--- src/rtl/add_sub_multiword_seq.sv ---
// Word-serial multi-precision adder/subtractor around one add_sub_binary word stage.
// Define ADD_SUB_MULTIWORD_BACK_TO_BACK_EN to allow a direct DONE->RUN turnaround.
module add_sub_binary #(
  parameter int WIDTH = 8
) (
  input  logic [WIDTH-1:0] A_i,
  input  logic [WIDTH-1:0] B_i,
  input  logic             add_sub_i,
  input  logic             carry_in_i,
  output logic [WIDTH-1:0] sum_o,
  output logic             carry_out_o,
  output logic             overflow_o
);
  logic [WIDTH-1:0] w_b;
  logic             w_cin;
  logic [WIDTH:0]   w_full;

  // Subtract is A + ~B + ~borrow; the carry out is inverted back into a borrow.
  assign w_b         = B_i ^ {WIDTH{add_sub_i}};
  assign w_cin       = carry_in_i ^ add_sub_i;
  assign w_full      = {1'b0, A_i} + {1'b0, w_b} + {{WIDTH{1'b0}}, w_cin};
  assign sum_o       = w_full[WIDTH-1:0];
  assign carry_out_o = w_full[WIDTH] ^ add_sub_i;
  assign overflow_o  = (A_i[WIDTH-1] == w_b[WIDTH-1]) && (w_full[WIDTH-1] != A_i[WIDTH-1]);
endmodule

module add_sub_multiword_seq #(
  parameter int WORD_WIDTH = 8,
  parameter int WORD_COUNT = 4
) (
  input  logic                             clk_i,
  input  logic                             rst_ni,
  input  logic                             in_valid_i,
  output logic                             in_ready_o,
  input  logic                             add_sub_i,
  input  logic                             carry_in_i,
  input  logic [WORD_COUNT*WORD_WIDTH-1:0] A_i,
  input  logic [WORD_COUNT*WORD_WIDTH-1:0] B_i,
  output logic                             out_valid_o,
  input  logic                             out_ready_i,
  output logic [WORD_COUNT*WORD_WIDTH-1:0] sum_o,
  output logic                             carry_out_o,
  output logic                             overflow_o
);
  localparam int TW = WORD_COUNT * WORD_WIDTH;
  localparam int KW = $clog2(WORD_COUNT);

  // state | meaning
  // IDLE  | waiting for an operation, in_ready_o=1
  // RUN   | processing word r_k, LSW first
  // DONE  | result held until out_ready_i
  typedef enum logic [1:0] {S_IDLE, S_RUN, S_DONE} state_t;

  state_t          r_state, w_next;
  logic [TW-1:0]   r_a, r_b, r_sum;
  logic            r_sub, r_carry, r_cout, r_ovf;
  logic [KW-1:0]   r_k;
  logic            w_accept, w_last;
  logic [WORD_WIDTH-1:0] w_a_word, w_b_word, w_sum_word;
  logic            w_cout_word, w_ovf_word;

  assign w_accept = in_valid_i && in_ready_o;
  assign w_last   = (r_k == KW'(WORD_COUNT - 1));
  assign w_a_word = r_a[WORD_WIDTH-1:0];
  assign w_b_word = r_b[WORD_WIDTH-1:0] ^ {WORD_WIDTH{r_sub}};

  add_sub_binary #(.WIDTH(WORD_WIDTH)) u_word (
    .A_i         (w_a_word),
    .B_i         (w_b_word),
    .add_sub_i   (1'b0),
    .carry_in_i  (r_carry),
    .sum_o       (w_sum_word),
    .carry_out_o (w_cout_word),
    .overflow_o  (w_ovf_word)
  );

  always_ff @(posedge clk_i or negedge rst_ni) begin
    if (!rst_ni) r_state <= S_IDLE;
    else         r_state <= w_next;
  end

  always_comb begin
    w_next      = r_state;
    in_ready_o  = 1'b0;
    out_valid_o = 1'b0;
    case (r_state)
      S_IDLE: begin
        in_ready_o = 1'b1;
        if (in_valid_i) w_next = S_RUN;
      end
      S_RUN: begin
        if (w_last) w_next = S_DONE;
      end
      S_DONE: begin
        out_valid_o = 1'b1;
`ifdef ADD_SUB_MULTIWORD_BACK_TO_BACK_EN
        in_ready_o = out_ready_i;
`endif
        if (w_accept)         w_next = S_RUN;
        else if (out_ready_i) w_next = S_IDLE;
      end
      default: w_next = S_IDLE;
    endcase
  end

  always_ff @(posedge clk_i or negedge rst_ni) begin
    if (!rst_ni) begin
      r_a     <= '0;
      r_b     <= '0;
      r_sum   <= '0;
      r_sub   <= 1'b0;
      r_carry <= 1'b0;
      r_cout  <= 1'b0;
      r_ovf   <= 1'b0;
      r_k     <= '0;
    end else if (w_accept) begin
      r_a     <= A_i;
      r_b     <= B_i;
      r_sub   <= add_sub_i;
      r_carry <= carry_in_i ^ add_sub_i;
      r_k     <= '0;
    end else if (r_state == S_RUN) begin
      // Operands shift down so the active word is always at the bottom;
      // the result fills from the top and lands aligned after the last word.
      r_a     <= r_a >> WORD_WIDTH;
      r_b     <= r_b >> WORD_WIDTH;
      r_sum   <= {w_sum_word, r_sum[TW-1:WORD_WIDTH]};
      r_carry <= w_cout_word;
      r_k     <= r_k + KW'(1);
      if (w_last) begin
        r_cout <= w_cout_word ^ r_sub;
        r_ovf  <= w_ovf_word;
      end
    end
  end

  assign sum_o       = r_sum;
  assign carry_out_o = r_cout;
  assign overflow_o  = r_ovf;
endmodule
--- config.mk ---
export PLATFORM = ihp-sg13g2
export DESIGN_NAME = add_sub_multiword_seq
export DESIGN_NICKNAME = d
export VERILOG_FILES = /design/src/rtl/add_sub_multiword_seq.sv
export SDC_FILE = /design/constraint.sdc
export NUM_CORES = 1
export LEC_CHECK = 0
export BUFFER_PORTS_ARGS = -buffer_cell sg13g2_buf_2
export CAP_MARGIN = 20
export CORE_ASPECT_RATIO = 2
export CORE_MARGIN = 20
export CORE_UTILIZATION = 60
export CTS_BUF_LIST = sg13g2_buf_8
export DETAILED_ROUTE_END_ITERATION = 10
export HOLD_SLACK_MARGIN = 0.05
export PLACE_DENSITY = 0.88
export SLEW_MARGIN = 15
export SYNTH_ARGS = -nofsm -noshare
export SYNTH_HDL_FRONTEND = slang
export SYNTH_SLANG_ARGS = --single-unit
--- constraint.sdc ---
create_clock -name clk_i -period 4.4 [get_ports clk_i]
set_clock_uncertainty 0.1 [all_clocks]
set_input_delay 0.22 -clock clk_i [delete_from_list [all_inputs] [get_ports clk_i]]
set_output_delay 0.22 -clock clk_i [all_outputs]
set_load 0.05 [all_outputs]
### Yosys cells after proc, flatten, opt, wreduce, memory -nomap -nowiden

Index checks and enable logic that the tools add are counted.

| storage, ports and cells | value |
|---|---|
| bits in registers | 104 |
| input bits | 70 |
| output and inout bits | 36 |
| word-level logic and storage cells | 46 |

| cells by class | value |
|---|---|
| add/sub/neg operators | 3 |
| eq/ne operators | 8 |
| muxes and demuxes | 15 |
| bitwise operators | 4 |
| reductions and logical operators | 7 |

Operators by type and width:

| operator | count |
|---|---|
| 32-bit two-way mux | 4 |
| 2-bit two-way mux | 6 |
| 8-bit by 8-bit adder with 9-bit output | 1 |
| 9-bit by 1-bit adder with 9-bit output | 1 |
| 8-bit bitwise XOR | 1 |
| 2-bit one-hot mux with 3 select lines | 1 |
| 3-bit AND reduction | 2 |
| 2-bit equality test (second input constant) | 2 |
| 1-bit two-way mux | 4 |
| 2-bit inequality test (second input constant) | 2 |
| 3-bit inequality test (second input constant) | 1 |
| 2-bit by 1-bit adder with 2-bit output (second input constant) | 1 |
| 2-bit by 1-bit equality test with 1-bit output (second input constant) | 1 |
| 1-bit logical AND | 2 |
| 2-bit zero test | 1 |
| 2-bit AND reduction | 1 |
| 2-bit nonzero test | 1 |
| 1-bit bitwise XOR | 2 |
| 1-bit equality test | 1 |
| 1-bit inequality test | 1 |
| 1-bit NOT | 1 |

### Depth between registers and ports, before layout

Gate-level depths: netlist (run 1).

| logic depth | value |
|---|---|
| depth after elaboration | 5 |
| depth in mapped cells | 12 |
| gate-level depth less buffers | 9 |

### Modules after synthesis

From an unflattened synthesis (run 1), not the netlist that was laid out.

| second synthesis, totals | value |
|---|---|
| cells, all modules | 511 |
| area, all modules | 9991.0 um^2 |

Modules (own cells, without submodules):

| module | times used | cells an instance | area each (um^2) | sequential area each (um^2) |
|---|---|---|---|---|
| add_sub_multiword_seq | 1 | 357 | 8432.6 | 5094.8 |
| add_sub_binary | 1 | 154 | 1558.4 | 0.0 |

### Least setup slack after synthesis (run 1)

OpenSTA, ideal clock, no wires.

| timing | value |
|---|---|
| path kind | reg2reg |
| from | register r_sub |
| to | register r_cout, in the netlist carry_out_o |
| library setup time | 0.119 ns |
| arrival | 1.433 ns |
| slack | 2.747 ns |
| stages on the path, launching flop included | 13 |
| buffers on the path | 3 |
| clock period less this slack | 1.653 ns |
| cells stage by stage | dfrbpq_1 > buf_16 > xor2_1 > a21oi_2 > o21ai_1 > buf_4 > a221oi_1 > buf_4 > nor3_1 > nor4_2 > nand2_2 > or4_1 > nand4_1 |

| on the way | value |
|---|---|
| cells in the longest elaborated chain, start to end | 4 |

Ends and longest elaborated chain:

| what | RTL line | text |
|---|---|---|
| start, declared | 56 | `logic r_sub, r_carry, r_cout, r_ovf;` |
| start signal, assigned | 119 | `r_sub <= add_sub_i;` |
| 8-bit bitwise XOR | 65 | `assign w_b_word = r_b[WORD_WIDTH-1:0] ^ {WORD_WIDTH{r_sub}};` |
| 8-bit by 8-bit adder with 9-bit output | 21 | `assign w_full = {1'b0, A_i} + {1'b0, w_b} + {{WIDTH{1'b0}}, w_cin};` |
| 9-bit by 1-bit adder with 9-bit output | 21 |  |
| 1-bit bitwise XOR * | 131 | `r_cout <= w_cout_word ^ r_sub;` |
| end signal, assigned | 131 |  |
| end, declared | 56 |  |

Mark *: on every way between the ends. The rest lies on a longest branch, timed or not.
A chain may end at the register's enable or synchronous reset.

### Worst setup path in the final report (run 1)

Same ends and word-level chain as after synthesis.

==> results by group, run 1 <==
Outcome
  • Status: complete, but fails checks
  • Failing checks: max-fanout violations

Floorplanning
  • Rows: 45
  • Well Taps: 0
  • Starting Density: about three fifths
  • Die height: ~210 microns
  • Die footprint: between 0.02 and 0.03 sq mm
  • CORE AREA: 0.0148 sq mm
  • Die Wd: 127 microns
  • I/O Pins: about 110

Routing
  • First drt pass iteration count: 4
  • Vias: 4252
  • Antenna viol nets, final: 0
  • Metal3 routed WL: 6680 microns
  • DRC viols: 0
  • Routed wire length on Metal4: ~1200 microns
  • Vias per cell: about 6.3
  • Wire length on Metal2: roughly 10000 microns
  • Routed WL: roughly 18000 microns
  • Detailed Route Iter0 Violations: ~270
  • WL per Instance: roughly 26 microns

Logic synthesis
  • Synthesized cell area: 0.00916 sq mm
  • Area share of the largest cell type after synthesis: roughly 56%
  • Sequential area share after synthesis: 55.7%
  • Top cells by count, synth: nand2_1 (151), dfrbpq_1 (104), a22oi_1 (50), o21ai_1 (34), buf_1 (33)
  • Syn nets: just under 600
  • Synth Flop Type: dfrbpq_1
  • Yosys cell types: 33
  • Synth area leader: dfrbpq_1
  • Syn avg cell area: roughly 18 sq um
  • Post-Synthesis Cells: 521
  • YS warnings: 1
  • Synth area leaders: dfrbpq_1 (56%), nand2_1 (12%), a22oi_1 (5.9%)
  • Synth Register Bits: 104
  • Most frequent cell after synthesis: nand2_1

Place
  • Post-place instance area: slightly above 0.01 sq mm
  • PortBufs: 105
  • Dpl cells: roughly 640
  • Placed wire-length estimate: around 14000 microns
  • Gpl congestion: approximately 0.57

Power
  • Sw Pwr: approximately 1.4 mW
  • Combinational power share: 38.2%
  • Power Density: roughly 400 mW/mm^2
  • Leakage power: about 330 nW
  • Peak VDD IR: approximately 0.0038 V
  • Internal cell power: between 2 and 3 mW
  • Sw Share: roughly a third
  • Clk pwr share: 12.0%
  • Sequential power share: 49.8%

Critical path
  • Critical Path Max Stage Delay: 450 ps
  • Family with the most delay on the worst path: simple AND/OR/NAND/NOR gates
  • Worst R2R End: carry_out_o$_DFFE_PN0P_
  • Nature of the critical path endpoint: flop
  • R2R Path Start: r_sub$_DFFE_PN0P_
  • Critical Path Source: r_sub$_DFFE_PN0P_
  • Critical path peak fanout: 8
  • CP max-delay cell: a221oi_1
  • Worst R2R Path Depth: 8
  • Reg2Reg Setup Slack: ~2300 ps
  • Startpoint types: flop
  • Critical Path RT: around 4400 ps
  • Critical path buffer and inverter count: 1
  • Critical-path cell list: buf_1 -> xor2_1 -> a221oi_1 -> nor4_1 -> nor4_2 -> nand2_2 -> or4_1 -> nand4_1
  • Critical path arrival: between 2000 and 2500 ps
  • Kind of critical path: flop to flop

Min path
  • Worst hold-check path type: primary input to flop
  • Worst Hold Launch: B_i[6]
  • Worst Hold End: r_b[6]$_DFFE_PN0P_
  • WHS Path Cells: 3

STA
  • Rel. slew slack: 81.1%
  • Slew @ Worst Pin: 474 ps
  • Unrepaired setup endpoints after global routing: false
  • Final Hold Viols: 0
  • Post-Route Hold Slack: about 70 ps
  • Max Freq: ~0.48 GHz
  • Setup violations, final: 0
  • Post-layout min period: about 2100 ps
  • Max-slew violation count: 0
  • Max-fanout violation count: 1
  • Sum Neg Setup Slack: 0 ps
  • Period utilisation layout: between 40 and 50%

Layout
  • Antenna diode count: 0
  • Post-Route Utilization: about 73%
  • Area Growth Syn to Fin: 17.6%
  • Non-Filler Instances: slightly below 700
  • Nets: 743
  • Final Cell Area: about 0.011 sq mm
  • Fraction of layout cells with a size suffix above 1: a little under a fifth

Clock tree
  • Cts repair resizes: 0
  • TritonCTS Buffers: 17
  • Hold-fix buffers, CTS: 15
  • Reg clk slew, reported paths: roughly 30 ps
  • CTS tree: done
  • CTS HTree Levels: 4
  • Root Driver: buf_8
  • Clock sink count: approximately 100
  • Setup Fix Bufs, Post-CTS: 0
  • Worst skew pair latency: 230 ps
  • Clk buf depth: 2

Global route
  • Global-route wire length before repair: between 20000 and 30000 microns
  • Vias in the first global route: 4118
  • Antenna violations before repair: 0
  • Overflow after GRT: 0
  • Gr usage total: under 10%
  • Largest net degree at the start of global routing: 17

Job
  • Max-Cap Viols: 0
## cell families (layout without fill, tap and decap cells)
family,Yosys count,after routing,share of synthesized area (%)
buffers and inverters,52,210,5.33
and+or+nand+nor,220,220,19.3
muxes,28,28,5.55
AOI/OAI and AO/OA,96,96,10.9
DFF,104,104,55.7
xor gates and xnor gates,21,21,3.33
## cell usage in the layout (no fill, tap or decap)
master,instances
nand2_1,151
buf_2,105
dfrbpq_1,104
buf_1,58
a22oi_1,50
o21ai_1,34
mux2_1,28
buf_8,17
inv_1,15
dlygate4sd3_1,15
nand3_1,13
nor2_1,12
xnor2_1,12
xor2_1,9
nor3_1,9
nand2b_1,8
nor2b_1,7
a21o_1,5
a21oi_1,4
or2_1,3
nand4_1,3
and2_1,2
and3_1,2
a221oi_1,2
nand3b_1,2
nor4_1,2
nor4_2,2
nor2b_2,1
a21oi_2,1
nand2_2,1
or4_1,1
or3_1,1
## sequential cells by signal, indices dropped and copies added (netlist names)
signal and flops:
r_state 2, r_k 2, sum_o 32, r_sub 1, r_carry 1, r_b 32, overflow_o 1, r_a 32
carry_out_o 1
## worst max-delay path by stage
| stage | end | slack, ps | cells past startpoint |
|---|---|---|---|
| after floorplan | carry_out_o$_DFFE_PN0P_ | 2750 | 12 |
| after global placement | carry_out_o$_DFFE_PN0P_ | 2490 | 9 |
| after detailed placement | carry_out_o$_DFFE_PN0P_ | 2390 | 8 |
| after CTS | carry_out_o$_DFFE_PN0P_ | 2360 | 8 |
| after global routing | sum_o[31]$_DFFE_PN0P_ | 2200 | 8 |
| final | carry_out_o$_DFFE_PN0P_ | 2330 | 8 |
## per-layer routing
| metal | global-route usage, % | share of wire, % |
|---|---|---|
| Metal2 | 26.2 | 56 |
| Metal4 | 0.585 | 6.6 |
| Metal5 | 0 | 0 |
| Metal3 | 11.8 | 37 |
## layout make-up
type                    count  area [sq um]
multi-input cells         365          3570
repair buffers            178          1620
inverters                   7          38.1
fillers                   633          4010
clock inverters             8          43.5
clock buffers              17           401
flip-flops and latches    104          5090
## through the flow
step	power (mW)	setup WS, ps
after floorplan	3.38	2750
after detailed placement	3.75	2390
after global placement	3.66	2490
after global routing	4.50	2200
final	4.27	2330
after CTS	4.27	2360
## worst reg2reg max path, stage by stage (launching register included)
cell	delay [ps]
dfrbpq_1	230
buf_1	190
xor2_1	190
a221oi_1	450
nor4_1	160
nor4_2	220
nand2_2	150
or4_1	210
nand4_1	50
## power by group through the flow
stage               clock, mW  sequential [mW]  combinational, mW
floorplan                   0             2.28               1.10
global placement            0             2.11               1.55
detailed placement          0             2.14               1.61
CTS                     0.521             2.13               1.63
global route            0.558             2.16               1.78
finish                  0.513             2.12               1.63
(Power assumes the default switching activity.)
==> inputs of run 2 (changes only) <==
--- a/config.mk
+++ b/config.mk
@@ -5,15 +5,16 @@
 export SDC_FILE = /design/constraint.sdc
 export NUM_CORES = 1
 export LEC_CHECK = 0
+export ABC_AREA = 1
 export BUFFER_PORTS_ARGS = -buffer_cell sg13g2_buf_2
 export CAP_MARGIN = 20
 export CORE_ASPECT_RATIO = 2
 export CORE_MARGIN = 20
-export CORE_UTILIZATION = 60
+export CORE_UTILIZATION = 50
 export CTS_BUF_LIST = sg13g2_buf_8
 export DETAILED_ROUTE_END_ITERATION = 10
 export HOLD_SLACK_MARGIN = 0.05
-export PLACE_DENSITY = 0.88
+export PLACE_DENSITY = 0.79
 export SLEW_MARGIN = 15
 export SYNTH_ARGS = -nofsm -noshare
 export SYNTH_HDL_FRONTEND = slang
==> constraint.sdc (replaced) <==
create_clock -name clk_i -period 1.69 [get_ports clk_i]
set_clock_uncertainty 0.1 [all_clocks]
set_input_delay 0.0845 -clock clk_i [delete_from_list [all_inputs] [get_ports clk_i]]
set_output_delay 0.0845 -clock clk_i [all_outputs]
set_load 0.05 [all_outputs]
==> results by group, run 2 <==
Job
  • Max-Cap Viols: 0

Critical path
  • Kind of critical path: flop to flop
  • Critical path arrival: between 1500 and 2000 ps
  • Critical Path RT: 1700 ps
  • Critical path peak fanout: 5
  • Nature of the critical path endpoint: flop
  • Startpoint types: flop

Clock tree
  • Worst skew pair latency: ~230 ps
  • CTS tree: done
  • Clk buf depth: 2
  • Clock sink count: roughly 100
  • Reg clk slew, reported paths: roughly 30 ps
  • TritonCTS Buffers: 17
  • Root Driver: buf_8
  • CTS HTree Levels: 4

Logic synthesis
  • Yosys cell types: 20
  • Largest family of logic cells by synthesized area: compound AO/OA/AOI/OAI gates
  • Synthesized cell area: between 0.008 and 0.009 sq mm
  • Synth area leaders: dfrbpq_1 (61%), o21ai_1 (8.4%), a22oi_1 (6.5%)
  • Synth Flop Type: dfrbpq_1
  • Syn nets: 540
  • Post-synthesis mux area share: 1.74%
  • Post-synthesis simple-gate area fraction: under 10%
  • YS warnings: 1
  • Most frequent cell after synthesis: dfrbpq_1
  • Top cells by count, synth: dfrbpq_1 (104), inv_1 (81), o21ai_1 (77), a22oi_1 (50), nand2_1 (39)
  • Post-Synthesis Cells: 470
  • Synth Register Bits: approximately 100
  • Post-synthesis compound-gate area fraction: about 17%
  • Sequential area share after synthesis: between 60 and 70%
  • Syn avg cell area: 17.7 sq um
  • Synth area leader: dfrbpq_1
  • Xor/xnor share of the synthesized area: approximately 3.8%
  • Area share of the largest cell type after synthesis: a little over 60%

Place
  • Placed wire-length estimate: roughly 13000 microns
  • PortBufs: between 100 and 150
  • Pre-CTS setup slack: -47.1 ps
  • Gpl congestion: about 0.55

STA
  • Setup violations, final: 1
  • Max Freq: about 0.58 GHz
  • Slew @ Worst Pin: roughly 250 ps
  • Rel. slew slack: around 90%
  • Unrepaired setup endpoints after global routing: true
  • Final Hold Viols: 0
  • Final worst setup slack: -27.8 ps
  • Max-slew violation count: 0
  • Post-Route Hold Slack: about 81 ps
  • Period utilisation layout: 102%
  • Post-layout min period: ~1700 ps
  • Max-fanout violation count: 1

Global route
  • Largest net degree at the start of global routing: 17
  • Gr usage total: 8.90%
  • Antenna violations before repair: 0
  • Overflow after GRT: 0
  • Vias in the first global route: around 4200
  • Global-route wire length before repair: around 29000 microns

Floorplanning
  • Rows: 47
  • I/O Pins: ~110
  • CORE AREA: 0.0161 sq mm
  • Die height: ~220 microns
  • Starting Density: approximately half
  • Die footprint: about 0.03 sq mm
  • Well Taps: 0
  • Die Wd: 131 microns

Power
  • Sw Share: between 30% and 40%
  • Power Density: 1010 mW/mm^2
  • Leakage power: ~400 nW
  • Peak VDD IR: about 0.013 V
  • Combinational power share: around 40%
  • Internal cell power: 7.50 mW
  • Sw Pwr: 3.83 mW
  • Clk pwr share: between 10% and 20%
  • Sequential power share: 48.3%

Layout
  • Commonest non-fill, non-tap cell in the layout: buf_2
  • Area of the multi-input gates: approximately 0.0026 sq mm
  • FF+latch area: about 0.0051 sq mm
  • Nets: 789
  • Antenna diode count: 0
  • Area Growth Syn to Fin: 35.0%
  • Fillers: 704
  • Leading cell types in the layout, fill and taps excluded: buf_2 (109), dfrbpq_1 (103), inv_1 (89)
  • Fraction of layout cells with a size suffix above 1: 19.6%

Outcome
  • Failing checks: max-fanout violations, negative setup slack
  • Status: complete, but fails checks

Min path
  • Worst hold-check path type: primary input to flop

Routing
  • WL per Instance: 25.9 microns
  • Detailed Route Iter0 Violations: between 300 and 400
  • Routed WL: 18700 microns
  • First drt pass iteration count: 4
  • DRC viols: 0
  • Antenna viol nets, final: 0
  • Vias per cell: around 5.8
  • Vias: 4217
==> run 2: changes by cell type after synthesis, sizes merged, moves of 14 or more <==
cell,delta
buf,-19
mux2,-20
nand2,-101
o21ai,+43
a21oi,+14
inv,+74
==> run 2: final cells by class <==
cell class | instances | area share (%)
Clock buffer | 17 | 3.57
Clock inverter | 8 | 0.388
Inverter | 81 | 3.93
Multi-Input combinational cell | 259 | 22.8
Sequential cell | 104 | 45.4
Timing Repair Buffer | 256 | 23.9
==> run 2: worst paths after layout <==
kind | startpoint | end | slack, ps | cells after the start
max reg2reg | r_sub$_DFFE_PN0P_ | sum_o[26]$_DFFE_PN0P_ | -30 | 14
min in group asynchronous | rst_ni | sum_o[29]$_DFFE_PN0P_ | 160 | 2
max in group asynchronous | rst_ni | r_b[26]$_DFFE_PN0P_ | 940 | 3
min | carry_in_i | r_carry$_DFFE_PN0P_ | 80 | 4
max | r_sub$_DFFE_PN0P_ | sum_o[26]$_DFFE_PN0P_ | -30 | 14
min reg2reg | r_k[0]$_DFFE_PN0P_ | r_k[0]$_DFFE_PN0P_ | 190 | 1
==> run 2: through the flow <==
stage | power (mW) | util (%) | cells | area, sq um | TNS (ps)
after floorplan | 8.33 | - | 470 | 8320 | 0
after global placement | 9.40 | 59.1 | 613 | 9530 | 0
after detailed placement | 9.59 | 59.1 | 613 | 9530 | -47.1
after CTS | 11.1 | 68.9 | 708 | 11100 | 0
after global routing | 12.0 | 69.7 | 725 | 11200 | -456
final | 11.3 | 69.7 | 725 | 11200 | -27.8
==> run 2: critical path, cell delays in order, from the launching register on <==
cell and delay (ps):
dfrbpq_2 210, xnor2_1 140, xnor2_1 150, o21ai_1 180, buf_1 120, buf_1 70, buf_1 60, buf_1 70
buf_1 70, buf_1 70, buf_1 70, buf_1 70, buf_2 70, xnor2_1 80, a21oi_1 70
==> run 2: kinds of logic (layout without fill, tap and decap cells) <==
kind of cell,count (synthesis),in the layout
flip-flops,104,104
AND/OR/NAND/NOR,82,82
AO/OA/AOI/OAI,147,147
multiplexers,8,8
buffers and inverters,107,362
XOR/XNOR,22,22
==> run 2: metal layers <==
layer / global-route usage [%] / wire [microns] / vias up
Metal1: - / - / 2139
Metal2: 25.4 / 10300 / 1925
Metal3: 11.9 / 7290 / 153
Metal4: 0.213 / 1130 / 0
Metal5: 0 / 0 / -
==> run 2: repair_timing <==
action                                 4_1_cts  5_1_grt
setup endpoints to repair                    1        4
hold buffers                                68        0
endpoints found under the hold margin       67        0
setup buffers                                2       17
pin swaps                                    2        7
resized for setup                            1        1
==> run 2: power by group through the flow <==
stage | clock network, mW | logic (mW) | registers (mW)
2_1_floorplan | 0 | 2.34 | 5.99
3_3_place_gp | 0 | 3.95 | 5.45
3_5_place_dp | 0 | 4.10 | 5.50
4_1_cts | 1.35 | 4.26 | 5.47
5_1_grt | 1.43 | 4.98 | 5.54
6_report | 1.32 | 4.54 | 5.47
==> inputs of run 3 (changes only) <==
--- a/config.mk
+++ b/config.mk
@@ -6,7 +6,7 @@
 export NUM_CORES = 1
 export LEC_CHECK = 0
 export ABC_AREA = 1
-export BUFFER_PORTS_ARGS = -buffer_cell sg13g2_buf_2
+export BUFFER_PORTS_ARGS = -buffer_cell sg13g2_buf_1
 export CAP_MARGIN = 20
 export CORE_ASPECT_RATIO = 2
 export CORE_MARGIN = 20
@@ -14,8 +14,8 @@
 export CTS_BUF_LIST = sg13g2_buf_8
 export DETAILED_ROUTE_END_ITERATION = 10
 export HOLD_SLACK_MARGIN = 0.05
-export PLACE_DENSITY = 0.79
-export SLEW_MARGIN = 15
+export PLACE_DENSITY = 0.88
+export SLEW_MARGIN = 30
 export SYNTH_ARGS = -nofsm -noshare
 export SYNTH_HDL_FRONTEND = slang
 export SYNTH_SLANG_ARGS = --single-unit
==> results by group, run 3 (synthesis results as in run 2) <==
Place
  • PortBufs: about 110
  • Placed wire-length estimate: around 14000 microns
  • Post-place instance area: 0.00933 sq mm
  • Gpl congestion: about 0.56
  • Pre-CTS setup slack: -5.43 ps
  • Dpl cells: 613

Clock tree
  • TritonCTS Buffers: 17
  • CTS HTree Levels: 4
  • Worst skew pair latency: 230 ps
  • Reg clk slew, reported paths: 30 ps
  • CTS tree: done
  • Root Driver: buf_8
  • Clock sink count: about 100
  • Clk buf depth: 2

Global route
  • Global-route Metal2 utilization: 25.9%
  • Gr usage total: 9.08%
  • Most crowded layer after global routing: Metal2
  • Global-route wire length before repair: between 20000 and 30000 microns
  • Metal4 Usage GRT: less than 1%
  • Largest net degree at the start of global routing: 17
  • Vias in the first global route: about 4200
  • Antenna violations before repair: 0
  • Metal3 global-route usage: roughly an eighth
  • Overflow after GRT: 0

Floorplanning
  • Well Taps: 0
  • Die height: around 220 microns
  • Die Wd: between 100 and 150 microns
  • I/O Pins: ~110
  • CORE AREA: between 0.015 and 0.02 sq mm
  • Die footprint: 0.0292 sq mm
  • Rows: 47
  • Starting Density: between 50% and 60%

Job
  • Max-Cap Viols: 0

Critical path
  • Nature of the critical path endpoint: flop
  • Critical Path Max Stage Delay: 200 ps
  • Critical path peak fanout: 4
  • Critical path arrival: 1720 ps
  • Critical Path RT: 1710 ps
  • Family with the most delay on the worst path: simple AND/OR/NAND/NOR gates
  • Startpoint types: flop
  • Critical-path cell list: xnor2_1 -> nand2_2 -> a21oi_2 -> o21ai_1 -> nand2_2 -> nand2_2 -> nand2_2 -> nand2_2 -> nand2_2 -> nand2_2 -> nand2_2 -> nand2_2 -> nand2_2 -> nand3_1 -> nand2_2 -> nand2_2 -> nand3_1 -> nand2_1
  • Critical path buffer and inverter count: 0
  • Crit. path cell count: 18
  • Worst path most repeated cell: nand2_2
  • Kind of critical path: flop to flop
  • CP max-delay cell: dfrbpq_2
  • Worst R2R Path Depth: 18

STA
  • Max-fanout violation count: 1
  • Slew @ Worst Pin: ~340 ps
  • Rel. slew slack: ~86%
  • Sum Neg Setup Slack: -39.5 ps
  • Unrepaired setup endpoints after global routing: true
  • Max-slew violation count: 0
  • Final worst setup slack: -16.6 ps
  • Max Freq: 0.586 GHz
  • Period utilisation layout: 101%
  • Post-layout min period: between 1500 and 2000 ps
  • Final Hold Viols: 0
  • Setup violations, final: 3
  • Post-Route Hold Slack: 57.2 ps

Power
  • Peak VDD IR: a little under 0.008 V
  • Power Density: approximately 1000 mW/mm^2
  • Total chip power: ~11 mW
  • Leakage power: 408 nW

Outcome
  • Failing checks: max-fanout violations, negative setup slack
  • Status: complete, but fails checks

Routing
  • Antenna viol nets, final: 0
  • WL per Instance: approximately 27 microns
  • Vias per cell: 5.96
  • Detailed Route Iter0 Violations: approximately 290
  • Vias: 4312
  • DRC viols: 0
  • First drt pass iteration count: 4
  • Routed WL: a little under 20000 microns

Layout
  • Post-Route Utilization: between 60% and 70%
  • Fillers: approximately 700
  • Area Growth Syn to Fin: 32.2%
  • Commonest non-fill, non-tap cell in the layout: buf_1
  • Leading cell types in the layout, fill and taps excluded: buf_1 (183), dfrbpq_1 (103), inv_1 (89)
  • Nets: slightly below 800
  • Final Cell Area: between 0.01 and 0.015 sq mm
  • Antenna diode count: 0
  • Fraction of layout cells with a size suffix above 1: ~5.3%
  • Non-Filler Instances: roughly 720

Min path
  • Worst hold-check path type: primary input to async pin
==> run 3: cell types whose count changed in the layout (fill, tap and decap cells not counted) <==
| cell | change |
|---|---|
| buf_1 | +105 |
| buf_2 | -105 |
| buf_4 | +1 |
| buf_8 | -1 |
| dlygate4sd3_1 | -2 |
| nand2_1 | -1 |
| nand2_2 | +1 |
==> run 3: metal layers <==
| layer | wire (microns) | vias up |
|---|---|---|
| Metal1 | - | 2136 |
| Metal2 | 10600 | 1976 |
| Metal3 | 7410 | 200 |
| Metal4 | 1460 | 0 |
| Metal5 | 0 | - |
==> run 3: final timing paths <==
kind | startpoint | to | slack (ps)
setup / recovery | r_sub$_DFFE_PN0P_ | carry_out_o$_DFFE_PN0P_ | -20
hold / removal | rst_ni | sum_o[5]$_DFFE_PN0P_ | 60
setup reg to reg | r_sub$_DFFE_PN0P_ | carry_out_o$_DFFE_PN0P_ | -20
hold reg to reg | r_k[0]$_DFFE_PN0P_ | r_k[0]$_DFFE_PN0P_ | 190
max in group asynchronous | rst_ni | r_b[16]$_DFFE_PN0P_ | 890
min in group clk_i | carry_in_i | r_carry$_DFFE_PN0P_ | 90
==> run 3: area by class of cell <==
type	count	area (sq um)	share of cell area, %
sequential	104	5100	46.3
timing repair buffer	254	2460	22.3
inverter	81	441	4.01
clock buffer	17	401	3.65
multi-input combinational	259	2560	23.3
clock inverter	8	43.5	0.396
==> run 3: repair_timing <==
action / CTS / global route
hold buffers: 66 / 0
resized for setup: 0 / 3
setup buffers: 2 / 18
setup endpoints to repair: 1 / 4
endpoints found under the hold margin: 66 / 0
pin swaps: 2 / 6
==> run 3: power breakdown <==
part	switching (mW)	total, mW	internal (mW)
clock	0.576	1.32	0.747
combinational	2.86	4.44	1.59
sequential	0.451	5.48	5.03
